File: src/rtl/alu_pkg.sv
// Shared definitions for the Y86-64 ALU family: word width and function codes.
package alu_pkg;

   localparam int unsigned WORD_W = 64;

   typedef enum logic [1:0] {
      ALU_ADD = 2'b00,
      ALU_SUB = 2'b01,
      ALU_AND = 2'b10,
      ALU_XOR = 2'b11
   } alu_fn_e;

endpackage

File: src/rtl/fa_cell.sv
// 1-bit full adder, the ripple element of the ALU arithmetic chains.
module fa_cell (
   input  logic a,
   input  logic b,
   input  logic cin,
   output logic sum,
   output logic cout
);

   assign sum  = a ^ b ^ cin;
   assign cout = (a & b) | (cin & (a ^ b));

endmodule

File: src/rtl/sub_64.sv
// Registered two's-complement subtractor s = a - b with signed-overflow flag.
// Built as a ripple of full-adder cells on a + ~b + 1; one cycle of latency.
module sub_64
   import alu_pkg::*;
#(
   parameter int unsigned WIDTH = WORD_W
) (
   input  logic             clk,
   input  logic             rst_n,
   input  logic [WIDTH-1:0] a,
   input  logic [WIDTH-1:0] b,
   input  logic [1:0]       control,
   output logic [WIDTH-1:0] s,
   output logic             overflow
);

   logic [WIDTH-1:0] b_inv;
   logic [WIDTH-1:0] diff;
   logic [WIDTH:0]   carry;
   logic             ovf_c;
   logic             unused_ok;

   assign b_inv    = ~b;
   assign carry[0] = 1'b1;

   for (genvar i = 0; i < WIDTH; i++) begin : g_ripple
      fa_cell u_fa (
         .a    (a[i]),
         .b    (b_inv[i]),
         .cin  (carry[i]),
         .sum  (diff[i]),
         .cout (carry[i+1])
      );
   end

   // Overflow only when operand signs differ and the result sign departs from a.
   assign ovf_c = (a[WIDTH-1] ^ b[WIDTH-1]) & (diff[WIDTH-1] ^ a[WIDTH-1]);

   // control is interface-only; the final carry-out has no consumer.
   assign unused_ok = ^{control, carry[WIDTH]};

   always_ff @(posedge clk) begin
      if (!rst_n) begin
         s        <= '0;
         overflow <= 1'b0;
      end else begin
         s        <= diff;
         overflow <= ovf_c;
      end
   end

endmodule

File: config.mk
export PLATFORM = ihp-sg13g2
export DESIGN_NAME = sub_64
export DESIGN_NICKNAME = d
export VERILOG_FILES = /design/src/rtl/alu_pkg.sv /design/src/rtl/fa_cell.sv /design/src/rtl/sub_64.sv
export SDC_FILE = /design/constraint.sdc
export NUM_CORES = 1
export LEC_CHECK = 0
export BUFFER_PORTS_ARGS = -buffer_cell sg13g2_buf_2
export CORE_MARGIN = 20
export CORE_UTILIZATION = 50
export CTS_CLUSTER_DIAMETER = 200
export DETAILED_ROUTE_END_ITERATION = 8
export HOLD_SLACK_MARGIN = 0.05
export PLACE_DENSITY = 0.86
export SLEW_MARGIN = 20
export SYNTH_ARGS = -nofsm -noshare
export SYNTH_HDL_FRONTEND = slang
export SYNTH_HIERARCHICAL = 1
export SYNTH_SLANG_ARGS = --single-unit
export TNS_END_PERCENT = 1
File: constraint.sdc
create_clock -name clk -period 25.6 [get_ports clk]
set_clock_uncertainty 0.05 [all_clocks]
set_input_delay 3.84 -clock clk [delete_from_list [all_inputs] [get_ports clk]]
set_output_delay 3.84 -clock clk [all_outputs]
set_load 0.05 [all_outputs]
Word-level counts from Yosys, hierarchy flattened
Index checks and enable logic that the tools add are counted.
{ "totals": {"reg_bits": 65, "inputBits": 132, "out_inout_bits": 65} }
{ "classes": {"n_bitwise": 320} }
{ "op_table": {"columns": ["cell", "n"], "rows": [
  ["1-bit XOR", 129],
  ["1-bit AND", 126],
  ["64-bit inverter", 1],
  ["1-bit OR", 63],
  ["1-bit inverter", 1]
]} }

Longest topological paths before layout
Gate-level depths: netlist of run 1.
{ "depth": {"depth_word": 130, "mapped_depth": 132} }

Cells and area by module
Netlist of run 1, hierarchy kept.
{ "modules_own_cells": {"columns": ["module", "n_inst", "cells_each", "area_per_inst_um2", "seq_area_each_um2"], "rows": [
  ["sub_64", 1, 205, 4311.0, 3184.3],
  ["fa_cell", 64, 5, 52.6, 0.0]
]} }

Worst setup path before layout of run 1
Ideal clock, no wire load.
{ "synth_timing": {"kind": "input to register", "startpoint": "input port b[0]", "endpoint": "register overflow", "setup_time_ps": 116, "t_arrival_ps": 16408, "required_ps": 25434, "slack_ps": 9026, "stages": 132, "path_buffers": 0, "cell_sequence": "inv_1 a21oi_1 nor2_1 a21oi_1 nor2_1 a21oi_1 nor2_1 a21oi_1 nor2_1 a21oi_1 nor2_1 a21oi_1 nor2_1 a21oi_1 nor2_1 a21oi_1 nor2_1 a21oi_1 (+96 left out) nor2_1 a21oi_1 nor2_1 a21oi_1 nor2_1 a21oi_1 nor2_1 a21oi_1 nor2_1 a21oi_1 nor2_1 a21oi_1 nor2_1 xnor2_1 xnor2_1 nand3b_1 o21ai_1 and2_1"} }
{ "synth_via": {"elab_chain_len": 130} }
{ "synth_rtl": {"columns": ["item", "line_no", "source"], "rows": [
  ["from (decl)", "sub_64.sv:11", "input logic [WIDTH-1:0] b,"],
  ["64-bit inverter (*)", "sub_64.sv:23", "assign b_inv = ~b;"],
  ["1-bit AND / 1-bit XOR (equally long branches)", "fa_cell.sv:11", "assign cout = (a & b) | (cin & (a ^ b));"],
  ["1-bit OR (*)", "fa_cell.sv:11", null],
  ["named net carry[1]", "sub_64.sv:19", "logic [WIDTH:0] carry;"],
  ["1-bit AND (*)", "fa_cell.sv:11", null],
  ["1-bit OR (*)", "fa_cell.sv:11", null],
  ["named net carry[2]", "sub_64.sv:19", null],
  ["1-bit AND (*)", "fa_cell.sv:11", null],
  ["(+1 left out)", null, null],
  ["named net carry[3]", "sub_64.sv:19", null],
  ["(+2 left out)", null, null],
  ["named net carry[4]", "sub_64.sv:19", null],
  ["(+2 left out)", null, null],
  ["named net carry[5]", "sub_64.sv:19", null],
  ["(+2 left out)", null, null],
  ["named net carry[6]", "sub_64.sv:19", null],
  ["(+2 left out)", null, null],
  ["named net carry[7]", "sub_64.sv:19", null],
  ["(+2 left out)", null, null],
  ["named net carry[8]", "sub_64.sv:19", null],
  ["(+2 left out)", null, null],
  ["named net carry[9]", "sub_64.sv:19", null],
  ["(+2 left out)", null, null],
  ["named net carry[10]", "sub_64.sv:19", null],
  ["(+2 left out)", null, null],
  ["named net carry[11]", "sub_64.sv:19", null],
  ["(+2 left out)", null, null],
  ["named net carry[12]", "sub_64.sv:19", null],
  ["(+2 left out)", null, null],
  ["named net carry[13]", "sub_64.sv:19", null],
  ["(+2 left out)", null, null],
  ["named net carry[14]", "sub_64.sv:19", null],
  ["(+2 left out)", null, null],
  ["named net carry[15]", "sub_64.sv:19", null],
  ["(+2 left out)", null, null],
  ["named net carry[16]", "sub_64.sv:19", null],
  ["(+2 left out)", null, null],
  ["named net carry[17]", "sub_64.sv:19", null],
  ["(+2 left out)", null, null],
  ["named net carry[18]", "sub_64.sv:19", null],
  ["(+2 left out)", null, null],
  ["named net carry[19]", "sub_64.sv:19", null],
  ["(+2 left out)", null, null],
  ["named net carry[20]", "sub_64.sv:19", null],
  ["(+2 left out)", null, null],
  ["named net carry[21]", "sub_64.sv:19", null],
  ["(+2 left out)", null, null],
  ["named net carry[22]", "sub_64.sv:19", null],
  ["(+2 left out)", null, null],
  ["named net carry[23]", "sub_64.sv:19", null],
  ["(+2 left out)", null, null],
  ["named net carry[24]", "sub_64.sv:19", null],
  ["(+2 left out)", null, null],
  ["named net carry[25]", "sub_64.sv:19", null],
  ["(+2 left out)", null, null],
  ["named net carry[26]", "sub_64.sv:19", null],
  ["(+2 left out)", null, null],
  ["named net carry[27]", "sub_64.sv:19", null],
  ["(+2 left out)", null, null],
  ["named net carry[28]", "sub_64.sv:19", null],
  ["(+2 left out)", null, null],
  ["named net carry[29]", "sub_64.sv:19", null],
  ["(+2 left out)", null, null],
  ["named net carry[30]", "sub_64.sv:19", null],
  ["(+2 left out)", null, null],
  ["named net carry[31]", "sub_64.sv:19", null],
  ["(+2 left out)", null, null],
  ["named net carry[32]", "sub_64.sv:19", null],
  ["(+2 left out)", null, null],
  ["named net carry[33]", "sub_64.sv:19", null],
  ["(+2 left out)", null, null],
  ["named net carry[34]", "sub_64.sv:19", null],
  ["(+2 left out)", null, null],
  ["named net carry[35]", "sub_64.sv:19", null],
  ["(+2 left out)", null, null],
  ["named net carry[36]", "sub_64.sv:19", null],
  ["(+2 left out)", null, null],
  ["named net carry[37]", "sub_64.sv:19", null],
  ["(+2 left out)", null, null],
  ["named net carry[38]", "sub_64.sv:19", null],
  ["(+2 left out)", null, null],
  ["named net carry[39]", "sub_64.sv:19", null],
  ["(+2 left out)", null, null],
  ["named net carry[40]", "sub_64.sv:19", null],
  ["(+2 left out)", null, null],
  ["named net carry[41]", "sub_64.sv:19", null],
  ["(+2 left out)", null, null],
  ["named net carry[42]", "sub_64.sv:19", null],
  ["(+2 left out)", null, null],
  ["named net carry[43]", "sub_64.sv:19", null],
  ["(+2 left out)", null, null],
  ["named net carry[44]", "sub_64.sv:19", null],
  ["(+2 left out)", null, null],
  ["named net carry[45]", "sub_64.sv:19", null],
  ["(+2 left out)", null, null],
  ["named net carry[46]", "sub_64.sv:19", null],
  ["(+2 left out)", null, null],
  ["named net carry[47]", "sub_64.sv:19", null],
  ["(+2 left out)", null, null],
  ["named net carry[48]", "sub_64.sv:19", null],
  ["(+2 left out)", null, null],
  ["named net carry[49]", "sub_64.sv:19", null],
  ["(+2 left out)", null, null],
  ["named net carry[50]", "sub_64.sv:19", null],
  ["(+2 left out)", null, null],
  ["named net carry[51]", "sub_64.sv:19", null],
  ["(+2 left out)", null, null],
  ["named net carry[52]", "sub_64.sv:19", null],
  ["(+2 left out)", null, null],
  ["named net carry[53]", "sub_64.sv:19", null],
  ["(+2 left out)", null, null],
  ["named net carry[54]", "sub_64.sv:19", null],
  ["(+2 left out)", null, null],
  ["named net carry[55]", "sub_64.sv:19", null],
  ["(+2 left out)", null, null],
  ["named net carry[56]", "sub_64.sv:19", null],
  ["(+2 left out)", null, null],
  ["named net carry[57]", "sub_64.sv:19", null],
  ["(+2 left out)", null, null],
  ["named net carry[58]", "sub_64.sv:19", null],
  ["(+2 left out)", null, null],
  ["named net carry[59]", "sub_64.sv:19", null],
  ["(+2 left out)", null, null],
  ["named net carry[60]", "sub_64.sv:19", null],
  ["(+2 left out)", null, null],
  ["named net carry[61]", "sub_64.sv:19", null],
  ["(+2 left out)", null, null],
  ["named net carry[62]", "sub_64.sv:19", null],
  ["1-bit AND (*)", "fa_cell.sv:11", null],
  ["1-bit OR (*)", "fa_cell.sv:11", null],
  ["named net carry[63]", "sub_64.sv:19", null],
  ["1-bit XOR (*)", "fa_cell.sv:10", "assign sum = a ^ b ^ cin;"],
  ["named net diff[63]", "sub_64.sv:18", "logic [WIDTH-1:0] diff;"],
  ["1-bit XOR (*)", "sub_64.sv:37", "assign ovf_c = (a[WIDTH-1] ^ b[WIDTH-1]) & (diff[WIDTH-1] ^ a[WIDTH-1]);"],
  ["1-bit AND (*)", "sub_64.sv:37", null],
  ["to (signal assigned)", "sub_64.sv:48", "overflow <= ovf_c;"],
  ["to (decl)", "sub_64.sv:14", "output logic overflow"]
]} }
Mark *: on every way through the listed nets, which the timed path passes. The rest lies on a longest branch.
A chain may end at the register's enable or synchronous reset.

Worst setup path after layout of run 1
{ "layout_timing": {"startpoint": "input port b[0]", "endpoint": "register overflow"} }
{ "layout_via": {"elab_chain_len": 130} }
{ "layout_rtl": {"columns": ["item", "line_no", "source"], "rows": [
  ["64-bit inverter (*)", "sub_64.sv:23", null],
  ["named net b_inv[0]", "sub_64.sv:17", "logic [WIDTH-1:0] b_inv;"],
  ["1-bit AND / 1-bit XOR (equally long branches)", "fa_cell.sv:11", null],
  ["1-bit OR (*)", "fa_cell.sv:11", null],
  ["named net carry[1]", "sub_64.sv:19", null],
  ["1-bit AND (*)", "fa_cell.sv:11", null],
  ["1-bit OR (*)", "fa_cell.sv:11", null],
  ["named net carry[2]", "sub_64.sv:19", null],
  ["(+2 left out)", null, null],
  ["named net carry[3]", "sub_64.sv:19", null],
  ["(+2 left out)", null, null],
  ["named net carry[4]", "sub_64.sv:19", null],
  ["(+2 left out)", null, null],
  ["named net carry[5]", "sub_64.sv:19", null],
  ["(+2 left out)", null, null],
  ["named net carry[6]", "sub_64.sv:19", null],
  ["(+2 left out)", null, null],
  ["named net carry[7]", "sub_64.sv:19", null],
  ["(+2 left out)", null, null],
  ["named net carry[8]", "sub_64.sv:19", null],
  ["(+2 left out)", null, null],
  ["named net carry[9]", "sub_64.sv:19", null],
  ["(+2 left out)", null, null],
  ["named net carry[10]", "sub_64.sv:19", null],
  ["(+2 left out)", null, null],
  ["named net carry[11]", "sub_64.sv:19", null],
  ["(+2 left out)", null, null],
  ["named net carry[12]", "sub_64.sv:19", null],
  ["(+2 left out)", null, null],
  ["named net carry[13]", "sub_64.sv:19", null],
  ["(+2 left out)", null, null],
  ["named net carry[14]", "sub_64.sv:19", null],
  ["(+2 left out)", null, null],
  ["named net carry[15]", "sub_64.sv:19", null],
  ["(+2 left out)", null, null],
  ["named net carry[16]", "sub_64.sv:19", null],
  ["(+2 left out)", null, null],
  ["named net carry[17]", "sub_64.sv:19", null],
  ["(+2 left out)", null, null],
  ["named net carry[18]", "sub_64.sv:19", null],
  ["(+2 left out)", null, null],
  ["named net carry[19]", "sub_64.sv:19", null],
  ["(+2 left out)", null, null],
  ["named net carry[20]", "sub_64.sv:19", null],
  ["(+2 left out)", null, null],
  ["named net carry[21]", "sub_64.sv:19", null],
  ["(+2 left out)", null, null],
  ["named net carry[22]", "sub_64.sv:19", null],
  ["(+2 left out)", null, null],
  ["named net carry[23]", "sub_64.sv:19", null],
  ["(+2 left out)", null, null],
  ["named net carry[24]", "sub_64.sv:19", null],
  ["(+2 left out)", null, null],
  ["named net carry[25]", "sub_64.sv:19", null],
  ["(+2 left out)", null, null],
  ["named net carry[26]", "sub_64.sv:19", null],
  ["(+2 left out)", null, null],
  ["named net carry[27]", "sub_64.sv:19", null],
  ["(+2 left out)", null, null],
  ["named net carry[28]", "sub_64.sv:19", null],
  ["(+2 left out)", null, null],
  ["named net carry[29]", "sub_64.sv:19", null],
  ["(+2 left out)", null, null],
  ["named net carry[30]", "sub_64.sv:19", null],
  ["(+2 left out)", null, null],
  ["named net carry[31]", "sub_64.sv:19", null],
  ["(+2 left out)", null, null],
  ["named net carry[32]", "sub_64.sv:19", null],
  ["(+2 left out)", null, null],
  ["named net carry[33]", "sub_64.sv:19", null],
  ["(+2 left out)", null, null],
  ["named net carry[34]", "sub_64.sv:19", null],
  ["(+2 left out)", null, null],
  ["named net carry[35]", "sub_64.sv:19", null],
  ["(+2 left out)", null, null],
  ["named net carry[36]", "sub_64.sv:19", null],
  ["(+2 left out)", null, null],
  ["named net carry[37]", "sub_64.sv:19", null],
  ["(+2 left out)", null, null],
  ["named net carry[38]", "sub_64.sv:19", null],
  ["(+2 left out)", null, null],
  ["named net carry[39]", "sub_64.sv:19", null],
  ["(+2 left out)", null, null],
  ["named net carry[40]", "sub_64.sv:19", null],
  ["(+2 left out)", null, null],
  ["named net carry[41]", "sub_64.sv:19", null],
  ["(+2 left out)", null, null],
  ["named net carry[42]", "sub_64.sv:19", null],
  ["(+2 left out)", null, null],
  ["named net carry[43]", "sub_64.sv:19", null],
  ["(+2 left out)", null, null],
  ["named net carry[44]", "sub_64.sv:19", null],
  ["(+2 left out)", null, null],
  ["named net carry[45]", "sub_64.sv:19", null],
  ["(+2 left out)", null, null],
  ["named net carry[46]", "sub_64.sv:19", null],
  ["(+2 left out)", null, null],
  ["named net carry[47]", "sub_64.sv:19", null],
  ["(+2 left out)", null, null],
  ["named net carry[48]", "sub_64.sv:19", null],
  ["(+2 left out)", null, null],
  ["named net carry[49]", "sub_64.sv:19", null],
  ["(+2 left out)", null, null],
  ["named net carry[50]", "sub_64.sv:19", null],
  ["(+2 left out)", null, null],
  ["named net carry[51]", "sub_64.sv:19", null],
  ["(+2 left out)", null, null],
  ["named net carry[52]", "sub_64.sv:19", null],
  ["(+2 left out)", null, null],
  ["named net carry[53]", "sub_64.sv:19", null],
  ["(+2 left out)", null, null],
  ["named net carry[54]", "sub_64.sv:19", null],
  ["(+2 left out)", null, null],
  ["named net carry[55]", "sub_64.sv:19", null],
  ["(+2 left out)", null, null],
  ["named net carry[56]", "sub_64.sv:19", null],
  ["(+2 left out)", null, null],
  ["named net carry[57]", "sub_64.sv:19", null],
  ["(+2 left out)", null, null],
  ["named net carry[58]", "sub_64.sv:19", null],
  ["(+2 left out)", null, null],
  ["named net carry[59]", "sub_64.sv:19", null],
  ["(+2 left out)", null, null],
  ["named net carry[60]", "sub_64.sv:19", null],
  ["(+2 left out)", null, null],
  ["named net carry[61]", "sub_64.sv:19", null],
  ["(+2 left out)", null, null],
  ["named net carry[62]", "sub_64.sv:19", null],
  ["1-bit AND (*)", "fa_cell.sv:11", null],
  ["1-bit OR (*)", "fa_cell.sv:11", null],
  ["named net carry[63]", "sub_64.sv:19", null],
  ["1-bit XOR (*)", "fa_cell.sv:10", null],
  ["named net diff[63]", "sub_64.sv:18", null],
  ["1-bit XOR (*)", "sub_64.sv:37", null],
  ["1-bit AND (*)", "sub_64.sv:37", null]
]} }
Marks and branches as above.

==> qor.txt, run 1 <==
Hold Path Class: in2reg
number of port buffers: 194
n_diodes: 0
H-tree depth: 4
Max-cap violations: 0
Crit Path Category: in2reg
Wirelength per Cell: 20.75 um
slew at the pin closest to its max-slew limit: 0.1949 ns
violated checks: fanout limit
Die Area: 26,810 um^2
placement row count: 32
initial core utilization: 0.5130
Startpoint Class: input pin
Crit. Startpoint: b[0]
FMAX: 0.05355 GHz
area grow syn2layout: 34.42%
Critical Path RT: 25.76 ns
# setup viols final: 0
most common cell after layout, fill and taps aside: buf_2
DP Wirelength: 14.54 mm
Post-Syn Area: 7655 um^2
Final nets: 936
Util after Layout: 0.6896
Mapped Cells: 522
initial DRC count: 107
fin crit period: 18.68 ns
final WL: 16.96 mm
hold_buf cts: 0
Crit path largest cell delay: 0.17 ns
first-pass GRT wire length: 25.70 mm
Vias per Instance: 4.572
Metal2 Routed Length: 9.851 mm
RSZ-0062 raised after global routing: no
Slew Limit Fails: 0
antenna-violating nets left: 0
Worst Setup EP: overflow
DR WL Metal3: 6.748 mm
Worst IR Drop VDD: 0.4994 mV
IO Count: 197
Lkg Pwr: 356.8 nW
Final Hold Viols: 0
outcome: finished with violations
clock sinks: 65
Metal4 routed WL: 355 um
RePlAce Congestion: 0.5915
post-detailed-route DRC marker count: 0
antenna violations before repair: 0
# Post-CTS Setup Buffers: 0
CTS clk-pin slew, worst paths: 0.03 ns
DIE WIDTH: 163.7 um
commonest cells after routing, fill and taps aside: 194 x buf_2, 128 x xnor2_1, 126 x nor2_1
crit share post-route: 0.7295
yosys warns: 67
setup tns final: 0 ns
Die H: 163.7 um
Crit-path slowest cell: nor2_1
Placed Cells incl. Taps: 785
total power: 313.8 uW
PostCTS Resize Cnt: 0
CTS tree: built
P per Cell Area: 30.50 nW/um^2
Worst setup EP type: flip-flop
gr ovfl total: 0
pin count of the biggest net entering global routing: 17
TritonCTS Buffers: 17
GRT Total Usage: 0.08677
crit-path max FO: 3
1st-pass router iterations: 5
total number of vias: 3,735
CTS Buffer Depth: 2
vias in the first global route: 3,832
CTS root buffer: buf_4
max-fanout violation count: 1
core footprint: 14,920 um^2
Data arrival, critical path: 18.84 ns
Tap Count: 0
max_slew headroom: 0.9223
Layout Cells excl Fill: 817
share of layout cells above drive strength 1: 0.2583
post-synthesis average cell area: 14.66 um^2
## flip-flops by register name, summed over array words and instances, names as in the netlist
| name | flops |
|---|---|
| s | 64 |
| overflow | 1 |
## area by class of cell
class,count,area (um^2)
Clock buffer,17,391.9
Clock inverter,15,81.65
Fill cell,740,4632
Inverter,64,348.4
Multi-Input combinational cell,385,3964
Sequential cell,65,3184
Tie cell,68,493.5
Timing Repair Buffer,203,1825
## per-layer routing
metal   GRT usage  part of all wire  vias up
Metal1          -                 -     2144
Metal2     0.2304              0.58     1526
Metal3     0.1264              0.40       65
Metal4   0.003098             0.021        0
Metal5          0                 0        -
## through the flow
step                cell area (um^2)  hold slack, ns  setup WS [ns]
finish                         10290           3.653          6.924
global route                   10290           3.637          4.746
CTS                            10290           3.646          7.058
detailed placement              9816           3.991          6.794
global placement                9816           3.984          7.950
floorplan                       8141           3.938          9.083
## report_power, final
group,internal [mW],switching (mW),total [mW]
logic,0.0308,0.0484,0.0793
registers,0.153,0.00181,0.155
clock network,0.0488,0.0303,0.0793
total,0.233,0.0805,0.314
## worst max-delay path: cells and delay by family
| family | cells | cell delay [ns] |
|---|---|---|
| AND/OR/NAND/NOR | 65 | 8.41 |
| AO/OA/AOI/OAI | 64 | 6.21 |
| XOR/XNOR | 2 | 0.25 |
| buffers and inverters | 2 | 0.13 |
## worst min-delay path by stage
stage           from  slack, ns  depth (start not counted)     to
2_1_floorplan  a[58]       3.94                          2  s[58]
3_3_place_gp   rst_n       3.98                          2   s[7]
3_5_place_dp   rst_n       3.99                          2   s[7]
4_1_cts        rst_n       3.65                          2   s[7]
5_1_grt        rst_n       3.64                          2   s[7]
6_report       rst_n       3.65                          2   s[7]
Note: power is estimated with default switching activity, not from simulation.
==> run 2, diff against run 1 <==
- ABC_AREA: not set -> 1
- PLACE_DENSITY: 0.86 -> 0.81
- clock period: 25.6 -> 17.7 ns (I/O delays scaled with it)
==> run 2 against run 1 <==
Against the previous run: the flow still finishes with violations (fanout limit); clock power grew 150%; sequential power is 41% higher; sequential share of layout area fell by 6.9 points; critical endpoint unchanged.
==> qor.txt, run 2 <==
Vias per Instance: 4.249
first-pass GRT wire length: 32.08 mm
total number of vias: 5,392
Worst setup EP type: flip-flop
1st-pass router iterations: 5
Crit path largest cell delay: 0.14 ns
Crit Path Category: in2reg
IO Count: 197
area post-placement: 12,440 um^2
placement row count: 37
post-route setup slack: 2.375 ns
GRT Total Usage: 0.08288
antenna-violating nets left: 0
Die Area: 33,840 um^2
antenna violations before repair: 0
Placed Cells incl. Taps: 1,237
PostCTS Resize Cnt: 0
initial DRC count: 234
Post-Syn Area: 10,360 um^2
setup tns final: 0 ns
Worst Hold Margin: 2.509 ns
clock sinks: 65
core footprint: 20,070 um^2
number of port buffers: 194
crit share post-route: 0.8658
CTS clk-pin slew, worst paths: 0.03 ns
Critical Path RT: 17.83 ns
Lkg Pwr: 496.0 nW
violated checks: fanout limit
TritonCTS Buffers: 17
DR WL Metal3: 7.547 mm
FMAX: 0.06525 GHz
post-detailed-route DRC marker count: 0
CTS Buffer Depth: 2
CTS root buffer: buf_8
share of layout cells above drive strength 1: 0.2774
max-fanout violation count: 1
area grow syn2layout: 28.03%
final WL: 20.20 mm
most common cell after layout, fill and taps aside: inv_1
outcome: finished with violations
H-tree depth: 4
P per Cell Area: 39.81 nW/um^2
Crit. Startpoint: b[0]
Data arrival, critical path: 15.45 ns
Hold Path Class: in2reg
Max-cap violations: 0
initial core utilization: 0.5162
n_diodes: 0
Largest Register: s
max_slew headroom: 0.9110
DIE WIDTH: 184.0 um
# setup viols final: 0
Metal2 Routed Length: 12.03 mm
DP Wirelength: 17.39 mm
Layout Cells excl Fill: 1,269
top flop regs: s (64), overflow (1)
yosys warns: 67
Slew Limit Fails: 0
CTS tree: built
hold_buf cts: 0
Worst IR Drop VDD: 0.8192 mV
RePlAce Congestion: 0.5560
Metal4 routed WL: 612 um
Final Cell Area: 13,270 um^2
Tap Count: 0
Worst Setup EP: overflow
commonest cells after routing, fill and taps aside: 335 x inv_1, 248 x nand2_1, 194 x buf_2
vias in the first global route: 5,306
Final Hold Viols: 0
gr ovfl total: 0
Largest register FFs: 64
Startpoint Class: input pin
Crit-path slowest cell: o21ai_1
fin crit period: 15.32 ns
# Post-CTS Setup Buffers: 0
Die H: 184.0 um
Wirelength per Cell: 15.92 um
Mapped Cells: 975
pin count of the biggest net entering global routing: 17
crit-path max FO: 3
Critical Path Most Common Cell: inv_1
post-synthesis average cell area: 10.63 um^2
RSZ-0062 raised after global routing: no
slew at the pin closest to its max-slew limit: 0.2231 ns
Post-Place Setup Slack: 2.257 ns
Final nets: 1,388
==> run 2: final cells by class <==
cell class | count | area (um^2)
inverters | 385 | 2217
tie cells | 67 | 486.3
flip-flops and latches | 65 | 3184
fillers | 1117 | 6806
clock inverters | 15 | 81.65
clock buffers | 17 | 749.3
repair buffers | 203 | 1825
multi-input cells | 517 | 4723
==> run 2: how the worst min path moves through the flow <==
stage / from / to / slack, ns / cells past startpoint
floorplan: rst_n / s[63] / 2.70 / 2
global placement: b[63] / overflow / 2.81 / 4
detailed placement: b[63] / overflow / 2.81 / 4
CTS: b[63] / overflow / 2.48 / 4
global route: b[63] / overflow / 2.52 / 4
finish: b[63] / overflow / 2.51 / 4
==> run 2: stage by stage <==
step / util / power [mW]
3_3_place_gp: 0.6195 / 0.3314
4_1_cts: 0.6609 / 0.5333
6_report: 0.6609 / 0.5281
5_1_grt: 0.6609 / 0.5526
2_1_floorplan: - / 0.3029
3_5_place_dp: 0.6195 / 0.3347
==> run 2: critical path: cells and delay by family <==
family | cells | cell delay (ns)
AO/OA/AOI/OAI | 63 | 7.98
AND/OR/NAND/NOR | 6 | 0.31
buffers and inverters | 67 | 4.50
==> run 2: report_power, final <==
part	internal, mW	switching [mW]
combinational	0.0401	0.0736
sequential	0.217	0.00223
clock	0.138	0.0573
total	0.395	0.133
==> run 2: routing by layer <==
metal | share of wire | vias to the layer above | global-route usage
Metal3 | 0.37 | 91 | 0.1166
Metal2 | 0.60 | 2042 | 0.2274
Metal4 | 0.030 | 2 | 0.0009376
Metal1 | - | 3257 | -
Metal5 | 0.00054 | - | 0
==> run 3, diff against run 2 <==
- CORE_ASPECT_RATIO: not set -> 1.1
- SKIP_LAST_GASP: not set -> 1
==> run 3 against run 2 <==
Against the previous run: the run still ends with fanout limit unresolved; worst hold slack gained 0.0054 ns; worst setup slack gained 0.12 ns; cell area is the same; flip-flop and latch count is the same; critical path depth grew 1; sequential share of layout area is the same; first-iteration DRC count shrank 1.7%; maximum frequency grew 0.80%; sequential power is essentially flat; die area is essentially flat; routed wire length shrank 3.2%; clock power is essentially flat; critical path type unchanged; largest power group unchanged.
==> qor.txt, run 3 (synthesized netlist as in run 2, its figures left out) <==
DIE WIDTH: 177.3 um
Worst setup EP type: flip-flop
Final Hold Viols: 0
violated checks: fanout limit
slew at the pin closest to its max-slew limit: 0.2277 ns
DR WL Metal3: 7.772 mm
DP Wirelength: 16.88 mm
Crit. Startpoint: b[0]
RePlAce Congestion: 0.5670
Hold Crit Depth: 4
Largest register FFs: 64
pin count of the biggest net entering global routing: 17
gr ovfl total: 0
FMAX: 0.06578 GHz
top flop regs: s (64), overflow (1)
Critical Path Most Common Cell: inv_1
P per Cell Area: 39.70 nW/um^2
CTS root buffer: buf_8
Crit-path slowest cell: o21ai_1
n_diodes: 0
Hold Path Class: in2reg
commonest cells after routing, fill and taps aside: 335 x inv_1, 248 x nand2_1, 194 x buf_2
Worst IR Drop VDD: 1.255 mV
clock sinks: 65
total power: 526.7 uW
IO Count: 197
PostCTS Resize Cnt: 0
post-detailed-route DRC marker count: 0
RSZ-0062 raised after global routing: no
Tap Count: 0
Metal2 Routed Length: 11.22 mm
most common cell after layout, fill and taps aside: inv_1
antenna violations before repair: 0
hold_buf cts: 0
Max-cap violations: 0
number of port buffers: 194
Die Area: 33,850 um^2
CTS clk-pin slew, worst paths: 0.03 ns
1st-pass router iterations: 4
# Post-CTS Setup Buffers: 0
CTS Buffer Depth: 2
Final nets: 1,388
antenna-violating nets left: 0
vias in the first global route: 5,235
Lkg Pwr: 498.4 nW
core footprint: 20,170 um^2
Slew Limit Fails: 0
total number of vias: 5,385
TritonCTS Buffers: 17
# setup viols final: 0
Largest Register: s
Worst Setup EP: overflow
placement row count: 39
initial core utilization: 0.5138
fin crit period: 15.20 ns
Critical Path RT: 17.83 ns
area grow syn2layout: 28.03%
Data arrival, critical path: 15.33 ns
CTS tree: built
setup tns final: 0 ns
Startpoint Class: input pin
GRT Total Usage: 0.07927
Vias per Instance: 4.243
crit-path max FO: 3
final WL: 19.54 mm
hold_sp: b[63]
Crit path largest cell delay: 0.15 ns
initial DRC count: 230
Wirelength per Cell: 15.40 um
first-pass GRT wire length: 30.54 mm
crit share post-route: 0.8589
outcome: finished with violations
max_slew headroom: 0.9092
max-fanout violation count: 1
H-tree depth: 4
Crit Path Category: in2reg
share of layout cells above drive strength 1: 0.2774
Die H: 191.0 um
Metal4 routed WL: 549 um
run 3: cell counts in the layout (fill, tap and decap cells not counted):
No cell type changed its count.
run 3: power by group:
part | internal (mW) | switching [mW]
clock network | 0.138 | 0.0565
registers | 0.217 | 0.00224
logic | 0.0401 | 0.0728
total | 0.395 | 0.132
run 3: per-stage QoR:
stage	std cells	hold WS, ns	cell area (um^2)	utilization	setup slack [ns]
after detailed placement	1237	2.814	12440	0.6166	2.285
after CTS	1269	2.489	13270	0.6579	2.437
final	1269	2.514	13270	0.6579	2.497
after global placement	1237	2.815	12440	0.6166	2.467
after floorplan	1041	2.697	10840	-	3.941
after global routing	1269	2.497	13270	0.6579	0.6185
run 3: worst min path at each step:
stage | slack [ns] | to
floorplan | 2.70 | s[63]
global placement | 2.81 | overflow
detailed placement | 2.81 | overflow
CTS | 2.49 | overflow
global route | 2.50 | overflow
finish | 2.51 | overflow
run 3: cell type report:
class | count | area, um^2
Tie cell | 67 | 486.3
Sequential cell | 65 | 3184
Multi-Input combinational cell | 517 | 4723
Clock buffer | 17 | 749.3
Timing Repair Buffer | 203 | 1825
Inverter | 385 | 2217
Fill cell | 1148 | 6900
Clock inverter | 15 | 81.65
run 3: worst max-delay path, delay by kind of cell:
kind,cells,cell delay (ns)
compound gates,63,7.93
buf+inv,68,4.53
simple gates,6,0.28
run 3: per-layer routing:
| metal | vias up | global-route usage | share of wire |
|---|---|---|---|
| Metal5 | - | 0 | 0 |
| Metal4 | 0 | 0.002145 | 0.028 |
| Metal1 | 3247 | - | - |
| Metal2 | 2044 | 0.2087 | 0.57 |
| Metal3 | 94 | 0.1171 | 0.40 |
